`src/rtl/pst_pkg.sv`:
```
// Shared types and widths for the pst_brain_v2 episode path.
package pst_pkg;
  localparam int         EP_WIN_W = 3;
  localparam int         EP_STR_W = 4;
  localparam int         CONF_W   = 2;
  localparam logic [1:0] CONF_MAX = 2'd3;

  // One history record: did the winner change, who won, how strongly.
  typedef struct packed {
    logic                switch;
    logic [EP_WIN_W-1:0] winner;
    logic [EP_STR_W-1:0] strength;
  } ep_hist_t;
endpackage

```
`src/rtl/ep_hist_fifo.sv`:
```
// Episode history FIFO: first-word-fall-through read, drops pushes when full
// unless a pop frees a slot in the same cycle.
module ep_hist_fifo
  import pst_pkg::*;
#(
  parameter int DEPTH = 8,
  localparam int AW = $clog2(DEPTH),
  localparam int CW = AW + 1
) (
  input  logic          clk,
  input  logic          rst,
  input  logic          push,
  input  ep_hist_t      din,
  input  logic          pop,
  output ep_hist_t      dout,
  output logic          empty,
  output logic          full,
  output logic [CW-1:0] count
);
  ep_hist_t        mem [DEPTH];
  logic [AW-1:0]   wr_ptr, rd_ptr;
  logic            do_pop, do_push;

  assign empty   = (count == '0);
  assign full    = (count == CW'(DEPTH));
  assign do_pop  = pop & ~empty;
  assign do_push = push & (~full | do_pop);
  // Oldest entry is always presented; it only moves when popped.
  assign dout    = mem[rd_ptr];

  // Storage write; contents need no reset since count gates visibility.
  always_ff @(posedge clk) begin
    if (do_push) mem[wr_ptr] <= din;
  end

  // Pointers and occupancy; pointers wrap naturally at DEPTH (power of 2).
  always_ff @(posedge clk) begin
    if (rst) begin
      wr_ptr <= '0;
      rd_ptr <= '0;
      count  <= '0;
    end else begin
      if (do_push) wr_ptr <= wr_ptr + AW'(1);
      if (do_pop)  rd_ptr <= rd_ptr + AW'(1);
      if (do_push && !do_pop)      count <= count + CW'(1);
      else if (do_pop && !do_push) count <= count - CW'(1);
    end
  end
endmodule

```
`src/rtl/theta_meta_monitor.sv`:
```
// Theta-rate meta monitor: confidence tracking, exploit/explore modes,
// explore-entry context gate, and an episode history drain port.
module theta_meta_monitor
  import pst_pkg::*;
#(
  parameter logic [3:0] STR_MAX    = 4'd8,
  parameter logic [3:0] STR_HI     = 4'd7,
  parameter logic [3:0] STR_LO     = 4'd5,
  parameter logic [1:0] CONF_RST   = 2'd2,
  parameter logic [1:0] EXPL_THR   = 2'd1,
  parameter int         HIST_DEPTH = 8,
  localparam int        CW         = $clog2(HIST_DEPTH) + 1
) (
  input  logic                clk,
  input  logic                rst,
  input  logic                theta_tick,
  input  logic                ep_valid,
  input  logic [EP_WIN_W-1:0] ep_winner,
  input  logic [EP_STR_W-1:0] ep_strength,
  input  logic                hist_ready,
  output logic [CONF_W-1:0]   confidence_level,
  output logic                exploit_mode,
  output logic                explore_mode,
  output logic                ctx_gate,
  output logic                hist_valid,
  output logic [7:0]          hist_data,
  output logic [CW-1:0]       hist_count,
  output logic                hist_overflow
);
  logic                samp, sw, prev_valid, explore_nxt;
  logic [EP_WIN_W-1:0] prev_winner;
  logic [EP_STR_W-1:0] str_c;
  logic signed [3:0]   delta, sum;
  logic [CONF_W-1:0]   conf_nxt;
  logic                fifo_empty, fifo_full;
  ep_hist_t            fifo_din, fifo_dout;

  assign samp  = theta_tick & ep_valid;
  assign str_c = (ep_strength > STR_MAX) ? STR_MAX : ep_strength;
  assign sw    = prev_valid & (ep_winner != prev_winner);

  // Confidence step for this episode, saturated into 0..CONF_MAX.
  always_comb begin
    delta = 4'sd0;
    if (str_c >= STR_HI) delta = delta + 4'sd1;
    if (str_c <= STR_LO) delta = delta - 4'sd1;
    if (sw)              delta = delta - 4'sd1;
    sum = $signed({2'b00, confidence_level}) + delta;
    if (sum < 4'sd0)                       conf_nxt = '0;
    else if (sum > $signed({2'b00, CONF_MAX})) conf_nxt = CONF_MAX;
    else                                   conf_nxt = sum[CONF_W-1:0];
    explore_nxt = (conf_nxt <= EXPL_THR);
  end

  // Mode registers update only on a sample; ctx_gate fires on explore entry.
  always_ff @(posedge clk) begin
    if (rst) begin
      confidence_level <= CONF_RST;
      exploit_mode     <= 1'b0;
      explore_mode     <= 1'b0;
      ctx_gate         <= 1'b0;
      prev_valid       <= 1'b0;
      prev_winner      <= '0;
    end else begin
      ctx_gate <= 1'b0;
      if (samp) begin
        confidence_level <= conf_nxt;
        exploit_mode     <= (conf_nxt == CONF_MAX);
        explore_mode     <= explore_nxt;
        ctx_gate         <= explore_nxt & ~explore_mode;
        prev_valid       <= 1'b1;
        prev_winner      <= ep_winner;
      end
    end
  end

  // Sticky drop flag: a sample arrived while full with no pop to make room.
  always_ff @(posedge clk) begin
    if (rst) hist_overflow <= 1'b0;
    else if (samp && fifo_full && !hist_ready) hist_overflow <= 1'b1;
  end

  assign fifo_din = '{switch: sw, winner: ep_winner, strength: str_c};

  ep_hist_fifo #(.DEPTH(HIST_DEPTH)) u_hist (
    .clk   (clk),
    .rst   (rst),
    .push  (samp),
    .din   (fifo_din),
    .pop   (hist_ready),
    .dout  (fifo_dout),
    .empty (fifo_empty),
    .full  (fifo_full),
    .count (hist_count)
  );

  assign hist_valid = ~fifo_empty;
  assign hist_data  = fifo_dout;
endmodule

```
`config.mk`:
```
export PLATFORM = ihp-sg13g2
export DESIGN_NAME = theta_meta_monitor
export DESIGN_NICKNAME = d
export VERILOG_FILES = /design/src/rtl/pst_pkg.sv /design/src/rtl/ep_hist_fifo.sv /design/src/rtl/theta_meta_monitor.sv
export SDC_FILE = /design/constraint.sdc
export NUM_CORES = 1
export LEC_CHECK = 0
export BUFFER_PORTS_ARGS = -buffer_cell sg13g2_buf_2
export CORE_MARGIN = 22
export CORE_UTILIZATION = 54
export DETAILED_ROUTE_END_ITERATION = 6
export PLACE_DENSITY = 0.8
export SLEW_MARGIN = 10
export SYNTH_ARGS = -nofsm -noshare
export SYNTH_HDL_FRONTEND = slang
export SYNTH_HIERARCHICAL = 1
export SYNTH_SLANG_ARGS = --single-unit
```
`constraint.sdc`:
```
create_clock -name clk -period 1.7 [get_ports clk]
set_input_delay 0.51 -clock clk [delete_from_list [all_inputs] [get_ports clk]]
set_output_delay 0.51 -clock clk [all_outputs]
set_load 0.005 [all_outputs]
```
==> results.sh <==
export IMPL_std_cell_rows=31
export IMPL_r2r_cells=6
export IMPL_ant_nets=0
export IMPL_synth_distinct_cells=31
export IMPL_yosys_area_share_simple_pct=9.89
export IMPL_global_route_peak_usage_layer="Metal2"
export IMPL_hold_class="reg2reg"
export IMPL_clock_fmax_mhz=612
export IMPL_internal_power_mw=4.04
export IMPL_cp_end_kind="output pin"
export IMPL_crit_fanout=8
export IMPL_clock_skew_ps=4.61
export IMPL_switching_share_pct=17.1
export IMPL_regToRegSetupSlack_ps=390
export IMPL_power_leakage_nw=356
export IMPL_final_nets=491
export IMPL_number_of_global_route_vias_before_repair=2948
export IMPL_netlist_instances=329
export IMPL_tritoncts="built"
export IMPL_synthesis_area_per_instance_um2=23.5
export IMPL_yosys_top_cells_area="dfrbpq_1 55%, mux2_1 17%, mux4_1 7.9%"
export IMPL_worst_r2r_endpoint="exploit_mode$_SDFFE_PP0P_"
export IMPL_drive_above_1_share_pct=13.6
export IMPL_clkSlewWorstSetupHoldPaths_ps=40
export IMPL_antenna_found_initial=0
export IMPL_clock_network_fraction_of_design_power_pct=25.5
export IMPL_die_outline_width_um=164
export IMPL_clk_insertion_delay_late_ps=340
export IMPL_floorplan_die_area_um2=26800
export IMPL_dominant_combinational_cell_family_by_area_after_synthesis="multiplexers"
export IMPL_yosys_area_share_xor_xnor_pct=1.50
export IMPL_hpwl_mm=8.89
export IMPL_most_frequent_cells_after_synthesis="87 x dfrbpq_1, 74 x mux2_1, 16 x a21oi_1, 16 x mux4_1, 16 x nand2_1"
export IMPL_root_buffer="buf_4"
export IMPL_floorplan_tapcells=0
export IMPL_design_portCount=31
export IMPL_fanout_violations=1
export IMPL_tritonroute_pass_1_iters=4
export IMPL_globalplace_congestion=0.501
export IMPL_power_share_combinational_pct=11.1
export IMPL_clock_tree_buffer_depth=2
export IMPL_final_area_um2=9170
export IMPL_cts_hold_buffers=0
export IMPL_grt_max_degree=17
export IMPL_grt_overflow_total=0
export IMPL_clock_sinks=87
export IMPL_report_final_setup_viol=0
export IMPL_grt_setup_unrepaired="true"
export IMPL_synth_largest_type_area_fraction_pct=55.2
export IMPL_startpoint_type="flop"
export IMPL_timing_hold_worst_start="hist_overflow$_SDFFE_PP0P_"
export IMPL_whs_path_depth=2
export IMPL_port_buffers=30
export IMPL_grt_use_metal3_pct=10.2
export IMPL_power_sequential_fraction_pct=63.4
export IMPL_synth_seq_cells=87
export IMPL_cp_required_ps=1190
export IMPL_hold_fails_final_rpt=0
export IMPL_dpl_cell_area_um2=8650
export IMPL_reported_net_switching_power_mw=0.834
export IMPL_antennaDiodeCount=0
export IMPL_worst_ep_arrival_time_ps=1120
export IMPL_numCtsBuffers=17
export IMPL_vias=2776
export IMPL_worst_pin_slew_ps=384
export IMPL_seq_area_frac_synth_pct=55.2
export IMPL_synth_ff_type="dfrbpq_1"
export IMPL_synthDominantAreaCellType="dfrbpq_1"
export IMPL_kind_of_critical_path="reg2out"
export IMPL_holdPathEnd="hist_overflow$_SDFFE_PP0P_"
export IMPL_post_drt_via_cell_ratio=5.71
export IMPL_track_usage_pct=6.45
export IMPL_wl_per_cell_um=24.9
export IMPL_finalCriticalPeriod_ps=1630
export IMPL_global_routing_metal2_resource_utilization_pct=16.3
export IMPL_routed_wl_mm=12.1
export IMPL_drt_initial_drc_count=132
export IMPL_timing_hold_ws_ps=285
export IMPL_start_util_pct=55.2
export IMPL_wire_length_of_the_first_global_routing_pass_mm=19.2
export IMPL_synth_area_um2=7730
export IMPL_run_status="finished with violations"
export IMPL_final_max_slew_violation_count=0
export IMPL_h_tree_depth=4
export IMPL_grt_use_metal4_pct=0
export IMPL_drv_max_cap_violation_count=0
export IMPL_die_height_um=164
export IMPL_design_core_area_um2=14000
export IMPL_power_density_cell_area_nw_per_um2=532
export IMPL_areaGrowthSynthToFinish_pct=18.7
export IMPL_fin_crit_sh_pct=96.1
export IMPL_share_of_the_synthesized_area_in_compound_gates_ao_oa_aoi_oai_pct=4.09
export IMPL_synth_most_common_cell="dfrbpq_1"
export IMPL_worst_ir_drop_vdd_uv=5060
export IMPL_reg2reg_from="prev_winner[2]$_SDFFE_PP0P_"
export IMPL_maxSlewHeadroom_pct=84.7
export IMPL_detail_route_drc_violations=0
export IMPL_failed_checks="fanout limit"
export IMPL_synth_mux_area_share_pct=25.3
export IMPL_synthesis_yosys_warnings=4
## cell type report
cell class / instances / area [um2]
clock buffers: 17 / 392
clock inverters: 9 / 49.0
fillers: 656 / 4830
inverters: 11 / 59.9
multi-input cells: 212 / 3150
flip-flops and latches: 87 / 4270
tie cells: 87 / 631
repair buffers: 63 / 624
## flip-flops by register name (all words and copies together) (netlist names), named ones only
| name | flops |
|---|---|
| u_hist/count | 4 |
| confidence_level | 2 |
| prev_valid | 1 |
| hist_overflow | 1 |
| prev_winner | 3 |
| u_hist/mem | 64 |
| u_hist/rd_ptr | 3 |
| u_hist/wr_ptr | 3 |
| explore_mode | 1 |
| exploit_mode | 1 |
| ctx_gate | 1 |
## cell usage in the layout, fill, tap and decap left out, types with 3 or more instances in the layout
cell type,netlist,final
tiehi,2,87
nand2b_1,5,5
nand2_1,16,15
xor2_1,3,3
a221oi_1,3,3
inv_1,11,20
buf_8,6,16
nor3_1,3,3
a21oi_1,16,16
o21ai_1,10,10
nor2_1,14,14
buf_2,3,38
mux4_1,16,16
dfrbpq_1,87,85
mux2_1,74,74
buf_1,6,20
or4_1,4,4
nor3_2,3,3
nand4_1,6,6
or2_1,4,4
nand3_1,8,8
and2_1,4,4
nor2b_1,9,9
buf_4,2,4
xnor2_1,5,5
## through the flow
stage	util [%]	TNS (ps)	power [mW]	worst slack, ps	std cells
3_5_place_dp	61.7	0	3.66	50.3	459
4_1_cts	65.1	0	4.91	39.3	485
3_3_place_gp	61.7	0	3.64	124	459
2_1_floorplan	-	0	3.48	48.0	414
5_1_grt	65.5	-11.9	5.05	-9.22	486
6_report	65.5	0	4.88	65.5	486
## cell families after synthesis
logic type / after synthesis
flops: 87
compound gates: 32
mux: 90
simple gates: 82
xor+xnor: 8
buf+inv: 28
other cells: 2
## routing by layer
layer	share of wire, %	wire (um)
Metal3	43	5200
Metal5	0	0
Metal4	0.64	77
Metal2	57	6850
## power by group through the flow
| stage | clock (mW) | sequential [mW] | combinational [mW] |
|---|---|---|---|
| final | 1.24 | 3.09 | 0.540 |
| after floorplan | 0 | 3.09 | 0.395 |
| after global placement | 0 | 3.11 | 0.528 |
| after CTS | 1.27 | 3.09 | 0.543 |
| after global routing | 1.35 | 3.11 | 0.593 |
| after detailed placement | 0 | 3.12 | 0.540 |
## worst max path at each step
stage | end | slack (ps) | depth (start not counted)
final | hist_data[5] | 70 | 4
after global routing | hist_data[5] | -9 | 4
after CTS | hist_data[5] | 40 | 4
after detailed placement | exploit_mode$_SDFFE_PP0P_ | 50 | 7
after global placement | exploit_mode$_SDFFE_PP0P_ | 120 | 7
after floorplan | u_hist/mem[3][2]$_DFFE_PP_ | 50 | 7
## worst max-delay path: stages, from the launching register on
cell,delay (ps)
dfrbpq_2,240
buf_16,110
mux4_1,230
mux2_1,130
buf_2,80
## what timing repair did
item,4_1_cts,5_1_grt
hold endpoints to repair,0,0
setup endpoints to repair,8,4
gates resized for setup,7,3
setup buffers,0,1
No activity file was read; power rests on OpenSTA's default activity.
